--- config.mk ---
export PLATFORM = asap7
export DESIGN_NAME = fetch_sequencer
export DESIGN_NICKNAME = d
export VERILOG_FILES = /design/src/rtl/fetch_seq_pkg.sv /design/src/rtl/sat_counter.sv /design/src/rtl/fetch_sequencer.sv
export SDC_FILE = /design/constraint.sdc
export NUM_CORES = 1
export LEC_CHECK = 0
export BUFFER_PORTS_ARGS = -buffer_cell BUFx3_ASAP7_75t_R
export CORE_ASPECT_RATIO = 1.1
export CORE_MARGIN = 3
export CORE_UTILIZATION = 40
export CORNER = BC
export CTS_BUF_LIST = BUFx16f_ASAP7_75t_R
export CTS_CLUSTER_DIAMETER = 40
export DETAILED_ROUTE_END_ITERATION = 6
export GPL_TIMING_DRIVEN = 0
export PLACE_DENSITY = 0.69
export SETUP_SLACK_MARGIN = 2.0
export SYNTH_ARGS = -nofsm -noshare
export SYNTH_HDL_FRONTEND = slang
export SYNTH_HIERARCHICAL = 1
export SYNTH_MINIMUM_KEEP_SIZE = 0
export SYNTH_SLANG_ARGS = --single-unit
--- constraint.sdc ---
# times in ps, capacitances in fF
create_clock -name clk -period 605 [get_ports clk]
set_input_delay 60.5 -clock clk [delete_from_list [all_inputs] [get_ports clk]]
set_output_delay 60.5 -clock clk [all_outputs]
set_load 2 [all_outputs]
--- src/rtl/fetch_seq_pkg.sv ---
// rtl/fetch_seq_pkg.sv - shared types and default parameters for the fetch sequencer
//
// Purpose: state enum for the fetch control FSM and the default values of the
//          fetch_sequencer parameters.
// Ports:   none (package).

package fetch_seq_pkg;

  typedef enum logic [2:0] {
    INIT  = 3'd0,
    RUN   = 3'd1,
    STALL = 3'd2,
    FLUSH = 3'd3,
    HALT  = 3'd4
  } fsState_t;

  localparam int DEF_ADDR_WIDTH   = 24;
  localparam int DEF_INIT_CYCLES  = 2;
  localparam int DEF_FLUSH_CYCLES = 1;
  localparam int DEF_CNT_WIDTH    = 32;

endpackage

--- src/rtl/sat_counter.sv ---
// rtl/sat_counter.sv - saturating up-counter with synchronous clear
//
// Purpose: profiling counter that sticks at all-ones instead of wrapping.
// Ports:
//   clk  in   rising-edge clock
//   rst  in   asynchronous active-high reset (q -> 0)
//   clr  in   synchronous clear, wins over inc
//   inc  in   increment request
//   q    out  counter value [width-1:0]

module sat_counter #(
  parameter int width = 32
) (
  input  logic             clk,
  input  logic             rst,
  input  logic             clr,
  input  logic             inc,
  output logic [width-1:0] q
);

  always_ff @(posedge clk or posedge rst) begin
    if (rst) begin
      q <= '0;
    end else if (clr) begin
      q <= '0;
    end else if (inc && (q != '1)) begin
      q <= q + 1'b1;
    end
  end

endmodule

--- src/rtl/fetch_sequencer.sv ---
// rtl/fetch_sequencer.sv - instruction-fetch control FSM with profiling counters
//
// Purpose: drives PC-update / fetch-buffer reset and enable strobes, holds them
//          in reset for a start-up window, sequences branch redirects as a timed
//          flush, freezes on stall/halt and counts fetch, stall and flush events.
// Ports:
//   clk, rst                 clock, asynchronous active-high reset
//   stallReq                 downstream hazard, freeze fetch
//   branchTaken/Target       taken-branch pulse and its target address
//   haltReq, resume          enter / leave HALT
//   counterClear             synchronous clear of all counters
//   pcRst, bufRst            resets to PC register and fetch buffer
//   pcEn, bufEn              enables to PC register and fetch buffer
//   branchFlag, branchAddr   PC loads branchAddr this cycle; latched target
//   halted                   high while in HALT
//   fetchCount, stallCount, flushCount   saturating performance counters

module fetch_sequencer
  import fetch_seq_pkg::*;
#(
  parameter int ADDR_WIDTH   = DEF_ADDR_WIDTH,
  parameter int INIT_CYCLES  = DEF_INIT_CYCLES,
  parameter int FLUSH_CYCLES = DEF_FLUSH_CYCLES,
  parameter int CNT_WIDTH    = DEF_CNT_WIDTH
) (
  input  logic                  clk,
  input  logic                  rst,
  input  logic                  stallReq,
  input  logic                  branchTaken,
  input  logic [ADDR_WIDTH-1:0] branchTarget,
  input  logic                  haltReq,
  input  logic                  resume,
  input  logic                  counterClear,
  output logic                  pcRst,
  output logic                  bufRst,
  output logic                  pcEn,
  output logic                  bufEn,
  output logic                  branchFlag,
  output logic [ADDR_WIDTH-1:0] branchAddr,
  output logic                  halted,
  output logic [CNT_WIDTH-1:0]  fetchCount,
  output logic [CNT_WIDTH-1:0]  stallCount,
  output logic [CNT_WIDTH-1:0]  flushCount
);

  // One phase counter serves both the INIT window and the FLUSH window;
  // it only needs to reach the larger window length minus one.
  localparam int PHASE_MAX = (INIT_CYCLES > FLUSH_CYCLES) ? INIT_CYCLES : FLUSH_CYCLES;
  localparam int PHASE_W   = (PHASE_MAX > 1) ? $clog2(PHASE_MAX) : 1;

  fsState_t           state, stateNext;
  logic [PHASE_W-1:0] phase, phaseNext;
  logic               latchBranch;
  logic               initDone, flushDone;

  assign initDone  = (phase == PHASE_W'(INIT_CYCLES - 1));
  assign flushDone = (phase == PHASE_W'(FLUSH_CYCLES - 1));

  always_ff @(posedge clk or posedge rst) begin
    if (rst) begin
      state      <= INIT;
      phase      <= '0;
      branchAddr <= '0;
    end else begin
      state <= stateNext;
      phase <= phaseNext;
      if (latchBranch) begin
        branchAddr <= branchTarget;
      end
    end
  end

  always_comb begin
    stateNext   = state;
    phaseNext   = phase;
    latchBranch = 1'b0;
    pcRst       = 1'b0;
    bufRst      = 1'b0;
    pcEn        = 1'b0;
    bufEn       = 1'b0;
    branchFlag  = 1'b0;
    halted      = 1'b0;

    case (state)
      INIT: begin
        pcRst  = 1'b1;
        bufRst = 1'b1;
        if (initDone) begin
          stateNext = RUN;
          phaseNext = '0;
        end else begin
          phaseNext = phase + 1'b1;
        end
      end

      RUN, STALL: begin
        pcEn  = (state == RUN);
        bufEn = (state == RUN);
        // Branch beats halt beats stall; a halt arriving with a branch is dropped.
        if (branchTaken) begin
          latchBranch = 1'b1;
          stateNext   = FLUSH;
          phaseNext   = '0;
        end else if (haltReq) begin
          stateNext = HALT;
        end else if (stallReq) begin
          stateNext = STALL;
        end else begin
          stateNext = RUN;
        end
      end

      FLUSH: begin
        pcEn       = 1'b1;
        bufRst     = 1'b1;
        // Phase 0 is the first cycle after any latch, so a re-latch re-pulses the flag.
        branchFlag = (phase == '0);
        if (branchTaken) begin
          latchBranch = 1'b1;
          phaseNext   = '0;
        end else if (flushDone) begin
          stateNext = RUN;
          phaseNext = '0;
        end else begin
          phaseNext = phase + 1'b1;
        end
      end

      HALT: begin
        halted = 1'b1;
        if (resume) begin
          stateNext = RUN;
        end
      end

      default: begin
        stateNext = INIT;
        phaseNext = '0;
      end
    endcase
  end

  sat_counter #(.width(CNT_WIDTH)) uFetchCnt (
    .clk (clk),
    .rst (rst),
    .clr (counterClear),
    .inc (state == RUN),
    .q   (fetchCount)
  );

  sat_counter #(.width(CNT_WIDTH)) uStallCnt (
    .clk (clk),
    .rst (rst),
    .clr (counterClear),
    .inc (state == STALL),
    .q   (stallCount)
  );

  sat_counter #(.width(CNT_WIDTH)) uFlushCnt (
    .clk (clk),
    .rst (rst),
    .clr (counterClear),
    .inc (latchBranch),
    .q   (flushCount)
  );

endmodule

* Yosys cells after proc, flatten, opt, wreduce, memory -nomap -nowiden
Index checks and enable logic that the tools add are counted.
** Word-level totals
- Register bits after elaboration :: 124
- Input port bits :: 31
- Word-level logic and storage cells :: 63
** Cells by class
- $add $sub $neg :: 4
- Equality and inequality tests :: 12
- Muxes and demuxes :: 27
- Bitwise operators :: 2
- Reductions and logical operators :: 12
** Operators with widths (count)
- $mux W32 :: 6
- $add A32 B1 Y32 const B :: 3
- $ne A32 B32 Y1 const B :: 3
- $mux W3 :: 6
- $pmux W3 S4 :: 1
- $mux W1 :: 11
- $ne A2 B2 Y1 const B :: 5
- $eq A3 B2 Y1 const B :: 2
- $reduce_bool A2 Y1 :: 3
- $pmux W1 S4 :: 1
- $reduce_and A4 Y1 :: 1
- $reduce_or A2 Y1 :: 2
- $eq A3 B1 Y1 const B :: 1
- $eq A3 B3 Y1 const B :: 1
- $logic_and A1 B1 Y1 :: 3
- $logic_not A3 Y1 :: 1
- $reduce_or A3 Y1 :: 1
- $mux W2 :: 1
- $not A1 Y1 :: 2
- $pmux W1 S2 :: 1
- $reduce_and A2 Y1 :: 1
- $add A1 B1 Y1 const B :: 1

* Longest topological paths before layout
Gate-level depths: netlist of run 1.
- Word-level depth :: 6
- Depth in mapped cells :: 10
- Mapped depth without buffers :: 7

* Hierarchy
Netlist of run 1, hierarchy kept.
** By module, submodules not included
- sat_counter :: times used 3, cells an instance 224, area an instance 30.137 µm², sequential area each 12.131 µm²
- fetch_sequencer :: times used 1, cells an instance 143, area an instance 20.514 µm², sequential area each 10.614 µm²

* Least setup slack after synthesis of run 1
No wires, ideal clock.
- Path type :: register -> register
- From :: register uFetchCnt.q[5]
- To :: register uFetchCnt.q[23]
- Arrival time :: 216.9 ps
- Required time :: 589.6 ps
- Setup slack :: 372.8 ps
- Cell stages (with the launch flop) :: 7
- Buffers on the path :: 1
- Period minus slack after synthesis :: 232.2 ps
- Cell sequence :: DFFASRHQNx1 OR5x1 OR3x2 BUFx6f OR5x1 OR3x1 AOI21x1
** On the way
- Cells in the longest elaborated chain, start to end :: 3
- Elaborated cells between the ends (all ways) :: 6
- Classes of those cells :: add/sub (1); eq/ne (1); mux (2); reduce/logical (2)
** Ends and longest elaborated chain
- start, declared :: RTL line sat_counter.sv:18 : output logic [width-1:0] q
- start signal, assigned :: RTL line sat_counter.sv:27 : q <= q + 1'b1;
- $add A32 B1 Y32 / $ne A32 B32 Y1 (equally long branches) :: RTL line sat_counter.sv:27, sat_counter.sv:26
- $mux W32 / $logic_and A1 B1 Y1 (equally long branches) :: RTL line sat_counter.sv:26 : end else if (inc && (q != '1)) begin
- $mux W32 / $reduce_bool A2 Y1 (equally long branches)
Several ways; a longest one is shown, not always the timed one. The select of a mux whose other input is x is not followed.
A chain may end at the register's enable or synchronous reset.

* Worst setup path after layout of run 1
- From :: register state[0]
- To :: register uFlushCnt.q[6]
** On the way
- Cells in the longest elaborated chain, start to end :: 5
- Elaborated cells between the ends (all ways) :: 7
- Classes of those cells :: eq/ne (3); mux (1); reduce/logical (3)
** Ends and longest elaborated chain
- start, declared :: RTL line fetch_sequencer.sv:51 : fsState_t state, stateNext;
- start signal, assigned :: RTL line fetch_sequencer.sv:65 : state <= stateNext;
- $eq A3 B2 Y1 / $eq A3 B1 Y1 (equally long branches) :: RTL line fetch_sequencer.sv:84 : case (state)
- $reduce_or A3 Y1 (no line) (*)
- $mux W1 (*)
- named net latchBranch :: RTL line fetch_sequencer.sv:53 : logic latchBranch;
- $logic_and A1 B1 Y1 (*) :: RTL line sat_counter.sv:26
- $reduce_bool A2 Y1 (no line) (*)
- end signal, assigned :: RTL line sat_counter.sv:27
- end, declared :: RTL line sat_counter.sv:18
Mark *: on every way through the listed nets, which the timed path passes. The rest lies on a longest branch.

==> impl_results.md, run 1 <==
* Worst stage delay on the critical path at 42 ps
* CP Launch Point: state[0]$_DFFE_PP0P_
* Max frequency at 3790 MHz
* Die X at 21.9 µm
* # setup viols final at 0
* Critical Path Sink Type: flip-flop
* Crit path arrival time at 293 ps
* Crit Path Category: flip-flop to flip-flop
* Cells after DPL at 1217
* Status: completed
* DRC at 0
* Static Leak at 76.5 nW
* Die Y-Extent at 23.5 µm
* Relative slew slack at 35.7%
* Iter 0 DRT Violations at 184
* Reg-to-Reg Start: state[0]$_DFFE_PP0P_
* RSZ-0062 raised after global routing: false
* Slowest CP cell: DFFASRHQNx1
* Tot GR Track Use at 6.77%
* Minimum clock period at 264 ps
* Period utilization at 43.6%
* Mapped cell area at 111 µm²
* #FFs+latches synth at 124
* Placement Cell Area at 133 µm²
* Post-synthesis xor/xnor area fraction at 0.868%
* Setup Skew at 6.91 ps
* CTS root buf: BUFx16f
* Cts repair resizes at 0
* First-pass GRT wire length at 4480 µm
* Post-CTS Setup Inserts at 0
* Mapped Cells at 815
* Setup WS pre-CTS at 345 ps
* # H-tree levels at 4
* Routed wl M4 at 380 µm
* Hold Vio Cnt, Final at 0
* Avg WL per Cell at 2.37 µm
* Peak supply drop at 0.00472 V
* ANT cells at 0
* Total of max-cap violations at 0
* Routed Wire Length at 2950 µm
* Final Non-Filler Cells at 1248
* Simple-Gate Fraction of Synth Area at 28.7%
* I/O pin cnt at 157
* Worst path bufs/invs at 5
* Core Region at 269 µm²
* Vias per inst at 7.10
* Placer's final routability congestion estimate at 0.555
* Crit start category: flip-flop
* Post-DP HPWL at 2250 µm
* Area growth from synthesis to layout at 26.0%
* DRT M2 WL at 1050 µm
* Hold Crit Class: primary input to flip-flop
* Synthesized area per cell at 0.136 µm²
* PwrDens at 8000 nW/µm²
* Yosys warnings at 35
* Total Neg Setup Slack at 0 ps
* Final instance area at 140 µm²
* Critical Path Most Common Cell: BUFx6f
* Routed wl M3 at 1380 µm
* IO Port Bufs at 156
* Starting density of the core at 41.2%
* Compound-Gate Fraction of Synth Area at 19.2%
* Global route total overflow at 0
* Clock Path Buffers at 2
* Clk sinks at 124
* DRT antenna net count at 0
* Prevailing post-synth register cell: DFFASRHQNx1
* CTS tree: built
* Max-slew violations at 0
* PnR worst setup slack at 341 ps
* Critical path peak fanout at 15
* Worst path required time at 634 ps
* Adder-Cell Fraction of Synth Area at 0%
* Rows at 63
* Die Area at 513 µm²
* Crit path cell chain: BUFx6f -> NAND2x2 -> NAND3x2 -> INVx4 -> BUFx6f -> INVx1 -> AO31x2 -> BUFx2 -> NAND2x1 -> AOI22x1
* Layout fillers at 1463
* Fin nets at 1141
* Delay-heaviest family, CP: buffers and inverters
* Worst-margin pin slew at 206 ps
* Largest net degree at the start of global routing at 33
* Clock transition at the registers of the reported paths at 10 ps
* Clock latency on the worst-skew pair at 48 ps
* Hold buffers post-CTS at 0
* Vias post-DR at 8861
* Num CTS Buffers at 17
* Asr flop ratio synth at 100%
* Drt pass-1 iters at 4
* Layout Utilization at 51.9%
* Yosys cell types at 40
* Number of global-route vias before repair at 8023
* Largest family of logic cells by synthesized area: simple AND/OR/NAND/NOR gates
* Layout cell share with drive strength beyond 1 at 34.5%
* Hold_sp: haltReq
* Sequential share of the synthesized area at 42.4%
==> state kept, by name, summed over array words and instances, names as in the netlist <==
name / cells
uFlushCnt/q: 32
initDone: 1
state: 3
uFetchCnt/q: 32
branchAddr: 24
uStallCnt/q: 32
==> layout make-up <==
cell class / count / area (µm²) / area share, %
tie: 124 / 5.42 / 3.88
timing repair buffer: 156 / 13.6 / 9.76
sequential: 124 / 47.0 / 33.6
multi-input combinational: 507 / 54.0 / 38.7
inverter: 143 / 6.31 / 4.52
tap: 126 / 3.67 / 2.63
clock buffer: 17 / 5.45 / 3.90
clock inverter: 14 / 0.816 / 0.584
buffer: 37 / 3.38 / 2.42
==> cells in the mapped netlist (2+ instances only) <==
| cell type | n | area share [%] |
|---|---|---|
| OR3x1 | 53 | 4.2 |
| NAND2x1 | 28 | 2.2 |
| AOI221x1 | 3 | 0.55 |
| OR5x1 | 24 | 2.5 |
| AND4x1 | 25 | 2.3 |
| OR3x4 | 9 | 1.1 |
| XNOR2x2 | 6 | 0.87 |
| INVx1 | 141 | 5.6 |
| BUFx6f | 8 | 1.1 |
| OR2x2 | 42 | 3.3 |
| BUFx3 | 7 | 0.55 |
| AOI22x1 | 3 | 0.39 |
| OA31x2 | 6 | 1.2 |
| DFFASRHQNx1 | 124 | 42 |
| AO31x2 | 6 | 1.3 |
| AOI21x1 | 18 | 1.9 |
| AO22x1 | 4 | 0.47 |
| OAI21x1 | 24 | 2.5 |
| AO33x2 | 3 | 0.39 |
| AND2x2 | 12 | 0.95 |
| OA211x2 | 7 | 0.74 |
| BUFx2 | 22 | 1.4 |
| AO221x1 | 2 | 0.26 |
| AO32x1 | 3 | 0.32 |
| TIEHIx1 | 4 | 0.16 |
| AND3x1 | 41 | 3.2 |
| NOR3x1 | 15 | 2.2 |
| OA21x2 | 63 | 5.8 |
| OR3x2 | 3 | 0.28 |
| OR4x2 | 6 | 0.63 |
| AND5x1 | 3 | 0.32 |
| AO21x1 | 29 | 2.3 |
| NOR2x1 | 28 | 2.2 |
| AOI211x1 | 6 | 0.95 |
| OR4x1 | 32 | 2.9 |
==> cells by family after synthesis <==
kind of cell	after synthesis
buf+inv	180
xor+xnor	6
compound gates	178
flops	124
simple gates	323
other cells	4
==> power breakdown <==
| group | switching, W | internal (W) |
|---|---|---|
| logic | 0.000231 | 0.000189 |
| clock network | 0.000148 | 0.000263 |
| registers | 0.0000226 | 0.000264 |
==> final timing paths <==
kind | to | slack (ps) | depth (start not counted)
setup / recovery | uFlushCnt/q[6]$_DFFE_PP0P_ | 341 | 10
hold / removal | state[2]$_DFFE_PP0P_ | 28 | 2
setup reg to reg | uFlushCnt/q[6]$_DFFE_PP0P_ | 341 | 10
hold reg to reg | uFlushCnt/q[6]$_DFFE_PP0P_ | 43 | 1
max in group asynchronous | uFlushCnt/q[8]$_DFFE_PP0P_ | 499 | 2
min in group asynchronous | state[0]$_DFFE_PP0P_ | 60 | 2
==> metrics by stage <==
| step | hold WS [ps] | power, W |
|---|---|---|
| after floorplan | 41.1 | 0.000593 |
| after global placement | 42.2 | 0.000712 |
| after detailed placement | 42.9 | 0.000714 |
| after CTS | 25.4 | 0.00113 |
| after global routing | 25.9 | 0.00116 |
| final | 27.9 | 0.00112 |
==> cells in the final DEF (no fill, tap or decap), types with 9 or more instances in the layout <==
master / instances
AND2x2: 12
AND3x1: 41
AND4x1: 25
AO21x1: 29
AOI21x1: 18
BUFx16f: 17
BUFx2: 22
BUFx3: 163
DFFASRHQNx1: 124
INVx1: 145
NAND2x1: 28
NOR2x1: 28
NOR3x1: 15
OA21x2: 63
OAI21x1: 24
OR2x2: 42
OR3x1: 53
OR3x4: 9
OR4x1: 32
OR5x1: 24
TIEHIx1: 124
==> routing by layer <==
metal | up-vias | part of all wire [%] | GRT usage, %
M1 | 3301 | - | -
M2 | 4885 | 35 | 14.2
M3 | 560 | 47 | 12.9
M4 | 109 | 13 | 3.54
M5 | 4 | 4.7 | 2.58
M6 | 2 | 0.10 | 0.0703
M7 | - | 0 | 0
(Power assumes the default switching activity.)
==> run 2: changes to the inputs <==
PLACE_DENSITY = 0.71   (was 0.69)
clock period = 220 ps   (was 605 ps; I/O delays follow)
==> run 2 against run 1 <==
Compared with the run above:
- the run now ends with negative setup slack unresolved
- worst setup slack got worse by 350 ps
- critical path depth decreased by 4
- clock skew decreased by 1.3 ps
- flip-flop and latch count unchanged
- core utilization increased by 6.8 points
- fmax increased by 15%
==> impl_results.md, run 2 (synthesis gave the netlist of run 1 again) <==
* Largest regs: uFetchCnt/q: 32 flops, uFlushCnt/q: 32 flops, uStallCnt/q: 32 flops
* Final instance area at 158 µm² (+13%)
* Starting density of the core at 41.2% (unchanged)
* Vias per inst at 6.86 (-3.4%)
* Reg area at 47.0 µm² (unchanged)
* Static Leak at 102 nW (+33%)
* Layout cell share with drive strength beyond 1 at 45.6% (+11 points)
* Critical path peak fanout at 7 (-8)
* DRT antenna net count at 0 (unchanged)
* First-pass GRT wire length at 4870 µm (+8.5%)
* Num CTS Buffers at 17 (unchanged)
* Critical Path Most Common Cell: OR5x1
* Period utilization at 104% (+60 points)
* Reg-to-Reg Start: uFetchCnt/q[7]$_DFFE_PP0P_
* R2R setup slack at -9 ps (-350 ps)
* Hold endpoint: state[0]$_DFFE_PP0P_
* Fin nets at 1316 (+15%)
* Die X at 21.9 µm (unchanged)
* Iter 0 DRT Violations at 235 (+28%)
* Hold Crit Class: primary input to flip-flop
* Max frequency at 4370 MHz (+15%)
* Relative slew slack at 34.0% (-1.7 points)
* PwrDens at 21500 nW/µm² (+170%)
* ANT cells at 0 (unchanged)
* Total of max-cap violations at 0 (unchanged)
* Die Area at 513 µm² (unchanged)
* I/O pin cnt at 157 (unchanged)
* Clk sinks at 124 (unchanged)
* Hold WS at 5.91 ps (-21.9 ps)
* Die Y-Extent at 23.5 µm (unchanged)
* Hold path depth at 3 (+1)
* Setup Skew at 5.63 ps (-1.28 ps)
* Critical Path Sink Type: flip-flop
* Routed Wire Length at 3210 µm (+8.5%)
* DRT M2 WL at 1090 µm (+4.1%)
* Placement Cell Area at 134 µm² (+0.32%)
* Multi-input gate area at 56.0 µm² (+3.6%)
* Crit path cell chain: OR5x1 -> OR3x2 -> BUFx6f -> OR5x1 -> OR3x1 -> AOI21x1
* Worst path required time at 251 ps (-383 ps)
* IO Port Bufs at 156 (unchanged)
* Number of global-route vias before repair at 8864 (+10%)
* CTS root buf: BUFx16f
* Most frequent cells in the layout: BUFx3 (300), INVx1 (139), DFFASRHQNx1 (124), TIEHIx1 (124), OA21x2 (63)
* Crit Reg-Reg Endpoint: uFetchCnt/q[23]$_DFFE_PP0P_
* Clock transition at the registers of the reported paths at 9 ps (about the same)
* Post-DP HPWL at 2220 µm (-1.3%)
* Layout fillers at 1291 (-12%)
* Worst-margin pin slew at 211 ps (+5.47 ps)
* Routed wl M3 at 1540 µm (+12%)
* Clock latency on the worst-skew pair at 48 ps (about the same)
* Placer's final routability congestion estimate at 0.552 (-0.70%)
* DRC at 0 (unchanged)
* Crit Path Category: flip-flop to flip-flop
* Tot GR Track Use at 7.27% (+0.50 points)
* # H-tree levels at 4 (unchanged)
* CTS tree: built
* Global route total overflow at 0 (unchanged)
* Commonest non-fill, non-tap cell in the layout: BUFx3
* Vias post-DR at 9771 (+10%)
* # setup viols final at 15 (+15)
* Setup WS pre-CTS at -25.5 ps (-370 ps)
* Slowest CP cell: OR5x1
* Hold_sp: resume
* Peak supply drop at 0.0109 V (+130%)
* Avg WL per Cell at 2.25 µm (-4.9%)
* Final Non-Filler Cells at 1424 (+14%)
* RSZ-0062 raised after global routing: true
* Clock Path Buffers at 2 (unchanged)
* Max-slew violations at 0 (unchanged)
* Status: complete, but fails checks
* Drt pass-1 iters at 4 (unchanged)
* R2r worst-path depth at 6 (-4)
* Area growth from synthesis to layout at 42.5%
* Worst stage delay on the critical path at 46 ps (+4 ps)
* Crit start category: flip-flop
* Cells after DPL at 1217 (unchanged)
* Failing checks: negative setup slack
* PnR worst setup slack at -8.63 ps (-350 ps)
* Routed wl M4 at 451 µm (+19%)
* Hold Vio Cnt, Final at 0 (unchanged)
* Rows at 63 (unchanged)
* Layout Utilization at 58.7% (+6.8 points)
* Crit path arrival time at 260 ps (-33 ps)
* Largest net degree at the start of global routing at 33 (unchanged)
* Minimum clock period at 229 ps (-35.0 ps)
* Core Region at 269 µm² (unchanged)
==> run 2: cell count changes in the layout (fill, tap and decap cells not counted), sizes merged <==
cell,change
OA31,+3
BUF,+172
INV,+1
==> run 2: layout make-up <==
cell class                      instances  share of cell area [%]
Clock inverter                         15                   0.766
Timing Repair Buffer                  331                    18.5
Multi-Input combinational cell        510                    35.4
Tap cell                              126                    2.32
Inverter                              143                    4.04
Tie cell                              124                    3.43
Buffer                                 34                    2.35
Clock buffer                           17                    3.45
Sequential cell                       124                    29.7
==> run 2: critical path: cells and delay by family (launching register included) <==
kind	cells	cell delay, ps
buffers and inverters	1	19
AO/OA/AOI/OAI	1	9
AND/OR/NAND/NOR	4	140
flip-flops	1	43
==> run 2: power by group <==
group | internal [W] | total (W) | switching (W)
Clock | 0.000740 | 0.00119 | 0.000454
Combinational | 0.000708 | 0.00143 | 0.000722
Sequential | 0.000726 | 0.000773 | 0.0000472
Total | 0.00217 | 0.00340 | 0.00122
==> run 2: worst max path at each step <==
stage                          startpoint                     endpoint  slack, ps  cells past startpoint
2_1_floorplan  uFetchCnt/q[5]$_DFFE_PP0P_  uFetchCnt/q[23]$_DFFE_PP0P_        -10                      6
3_3_place_gp         state[2]$_DFFE_PP0P_  uStallCnt/q[14]$_DFFE_PP0P_        -24                      7
3_5_place_dp         state[2]$_DFFE_PP0P_  uStallCnt/q[14]$_DFFE_PP0P_        -26                      7
4_1_cts        uFetchCnt/q[7]$_DFFE_PP0P_  uFetchCnt/q[23]$_DFFE_PP0P_        -10                      6
5_1_grt        uFetchCnt/q[7]$_DFFE_PP0P_  uFetchCnt/q[17]$_DFFE_PP0P_        -11                      7
6_report       uFetchCnt/q[7]$_DFFE_PP0P_  uFetchCnt/q[23]$_DFFE_PP0P_         -9                      6
==> run 2: per-stage QoR <==
| step | setup TNS (ps) | total power (W) |
|---|---|---|
| 6_report | -69.3 | 0.00340 |
| 2_1_floorplan | -77.2 | 0.00165 |
| 5_1_grt | -137 | 0.00350 |
| 3_5_place_dp | -1242 | 0.00198 |
| 4_1_cts | -97.1 | 0.00332 |
| 3_3_place_gp | -1176 | 0.00197 |
==> run 2: timing repair <==
| action | 4_1_cts | 5_1_grt |
|---|---|---|
| gates resized for setup | 43 | 22 |
| endpoints found under the setup margin | 90 | 74 |
| pin swaps | 64 | 48 |
| setup buffers | 103 | 39 |
| hold buffers | 28 | 0 |
| cloned | 6 | 2 |
| hold endpoints to repair | 26 | 0 |
==> run 2: routing by layer <==
layer | GRT usage [%] | part of all wire, % | vias to the layer above
M7 | 0 | 0 | -
M6 | 0 | 0 | 0
M5 | 2.28 | 3.8 | 0
M4 | 3.91 | 14 | 94
M3 | 14.5 | 48 | 723
M2 | 14.8 | 34 | 5296
M1 | - | - | 3658
==> run 3: changes to the inputs <==
GPL_TIMING_DRIVEN = 1   (was 0)
SETUP_SLACK_MARGIN = 50.0   (was 2.0)
==> run 3 against run 2 <==
Compared with the run above:
- the flow now finishes without violations
- cell count up 3.7%
- first-iteration DRC count down 17%
- design area rose by 4.6%
==> impl_results.md, run 3 (synthesis gave the netlist of run 1 again) <==
* Status: completed
* Number of global-route vias before repair at 9069 (+2.3%)
* IO Port Bufs at 156 (unchanged)
* PwrDens at 21700 nW/µm² (+0.79%)
* R2R setup slack at 6 ps (+15 ps)
* DRT M2 WL at 1220 µm (+12%)
* Vias post-DR at 10200 (+3.9%)
* Largest net degree at the start of global routing at 33 (unchanged)
* # setup viols final at 0 (-15)
* Setup Skew at 5.48 ps (-0.147 ps)
* Routed Wire Length at 3350 µm (+4.4%)
* Drt pass-1 iters at 3 (-1)
* Layout cell share with drive strength beyond 1 at 48.8% (+3.2 points)
* Hold Vio Cnt, Final at 0 (unchanged)
* Critical path peak fanout at 6 (-1)
* Max-slew violations at 0 (unchanged)
* Placement Cell Area at 142 µm² (+6.1%)
* Worst path required time at 251 ps (about the same)
* Crit path arrival time at 245 ps (-15 ps)
* Area growth from synthesis to layout at 49.0%
* Crit path cell chain: OR5x1 -> OR3x2 -> BUFx3 -> OR4x1 -> OR3x1 -> OAI21x1
* Period utilization at 97.3% (-6.6 points)
* Slowest CP cell: DFFASRHQNx1
* Peak supply drop at 0.0135 V (+24%)
* Rows at 63 (unchanged)
* DRC at 0 (unchanged)
* Crit start category: flip-flop
* First-pass GRT wire length at 5000 µm (+2.7%)
* CTS tree: built
* Fin nets at 1368 (+4.0%)
* Routed wl M4 at 390 µm (-14%)
* Commonest non-fill, non-tap cell in the layout: BUFx3
* Setup WS pre-CTS at 1.10 ps (+26.6 ps)
* Static Leak at 113 nW (+10%)
* Worst stage delay on the critical path at 42 ps (-4 ps)
* CTS root buf: BUFx16f
* Hold WS at 3.37 ps (-2.54 ps)
* Vias per inst at 6.88 (+0.24%)
* Clock transition at the registers of the reported paths at 12 ps (+3 ps)
* Num CTS Buffers at 17 (unchanged)
* I/O pin cnt at 157 (unchanged)
* Worst path bufs/invs at 1 (unchanged)
* Clk sinks at 124 (unchanged)
* Delay-heaviest family, CP: simple AND/OR/NAND/NOR gates
* Crit Path Category: flip-flop to flip-flop
* Die Y-Extent at 23.5 µm (unchanged)
* Core Region at 269 µm² (unchanged)
* Final instance area at 165 µm² (+4.6%)
* Iter 0 DRT Violations at 194 (-17%)
* Avg WL per Cell at 2.27 µm (+0.69%)
* Die Area at 513 µm² (unchanged)
* Hold Crit Class: primary input to async pin
* Routed wl M3 at 1610 µm (+4.3%)
* Relative slew slack at 44.4% (+10 points)
* Global route total overflow at 0 (unchanged)
* Largest regs: uFetchCnt/q: 32 flops, uFlushCnt/q: 32 flops, uStallCnt/q: 32 flops
* # H-tree levels at 4 (unchanged)
* Critical Path Sink Type: flip-flop
* DRT antenna net count at 0 (unchanged)
* Placer's final routability congestion estimate at 0.556 (+0.76%)
* ANT cells at 0 (unchanged)
* Starting density of the core at 41.2% (unchanged)
* RSZ-0062 raised after global routing: true
* Max frequency at 4670 MHz (+6.8%)
* PnR worst setup slack at 5.93 ps (+14.6 ps)
* Tot GR Track Use at 7.50% (+0.23 points)
* Post-DP HPWL at 2360 µm (+6.5%)
* Minimum clock period at 214 ps (-14.6 ps)
* Die X at 21.9 µm (unchanged)
* Clock Path Buffers at 2 (unchanged)
* Most frequent cells in the layout: BUFx3 (341), INVx1 (133), DFFASRHQNx1 (124), TIEHIx1 (124), OA21x2 (63)
* Worst-margin pin slew at 178 ps (-33.1 ps)
* Total of max-cap violations at 0 (unchanged)
* Clock latency on the worst-skew pair at 49 ps (about the same)
-- run 3: cell types whose count changed in the layout (fill, tap and decap cells not counted), sizes merged --
cell and change:
OR3 +1, OA31 +1, BUF +50
-- run 3: stage by stage --
| stage | power (W) | utilization [%] | cells | setup TNS (ps) |
|---|---|---|---|---|
| global route | 0.00368 | 61.4 | 1476 | 0 |
| CTS | 0.00346 | 60.1 | 1457 | 0 |
| global placement | 0.00199 | 52.8 | 1306 | 0 |
| floorplan | 0.00172 | - | 935 | -71.4 |
| finish | 0.00358 | 61.4 | 1476 | 0 |
| detailed placement | 0.00200 | 52.8 | 1306 | 0 |
-- run 3: power by group --
part	internal [W]	switching, W
logic	0.000839	0.000771
clock network	0.000740	0.000459
registers	0.000725	0.0000447
total	0.00230	0.00127
-- run 3: path summary, 6_finish.rpt --
path | start | end | cells past startpoint
worst min-delay path | rst | uFlushCnt/q[2]$_DFFE_PP0P_ | 3
worst min register to register | uFetchCnt/q[30]$_DFFE_PP0P_ | uFetchCnt/q[30]$_DFFE_PP0P_ | 1
worst max-delay path | uFlushCnt/q[6]$_DFFE_PP0P_ | uFlushCnt/q[29]$_DFFE_PP0P_ | 6
min in group clk | haltReq | state[2]$_DFFE_PP0P_ | 3
max in group asynchronous | rst | branchAddr[18]$_DFFE_PP0P_ | 2
worst max register to register | uFlushCnt/q[6]$_DFFE_PP0P_ | uFlushCnt/q[29]$_DFFE_PP0P_ | 6
-- run 3: timing repair --
action                     in CTS  in global routing
cloned                         10                  3
setup buffers                  83                 16
setup endpoints to repair     126                130
pin swaps                      89                 55
hold buffers                   26                  0
hold endpoints to repair       29                  0
gates resized for setup        55                 42
-- run 3: layer usage --
| layer | vias up | GRT usage [%] | share of wire (%) |
|---|---|---|---|
| M7 | - | 0 | 0 |
| M6 | 0 | 0 | 0 |
| M5 | 0 | 2.25 | 3.7 |
| M4 | 93 | 2.85 | 12 |
| M3 | 721 | 14.9 | 48 |
| M2 | 5570 | 16.5 | 36 |
| M1 | 3768 | - | - |
-- run 3: cell type report --
type                    instances  area [µm²]
inverters                     143        6.46
tie cells                     124        5.42
clock inverters                15        1.21
fillers                      1273         104
flip-flops and latches        124        47.0
well taps                     126        3.67
multi-input cells             512        57.1
clock buffers                  17        5.45
repair buffers                415        38.9
-- run 3: worst reg2reg max path: cells and delay by family, from the launching register on --
family | cells | stage delay, ps
AOI/OAI and AO/OA | 1 | 6
buffers and inverters | 1 | 22
DFF | 1 | 42
and+or+nand+nor | 4 | 127
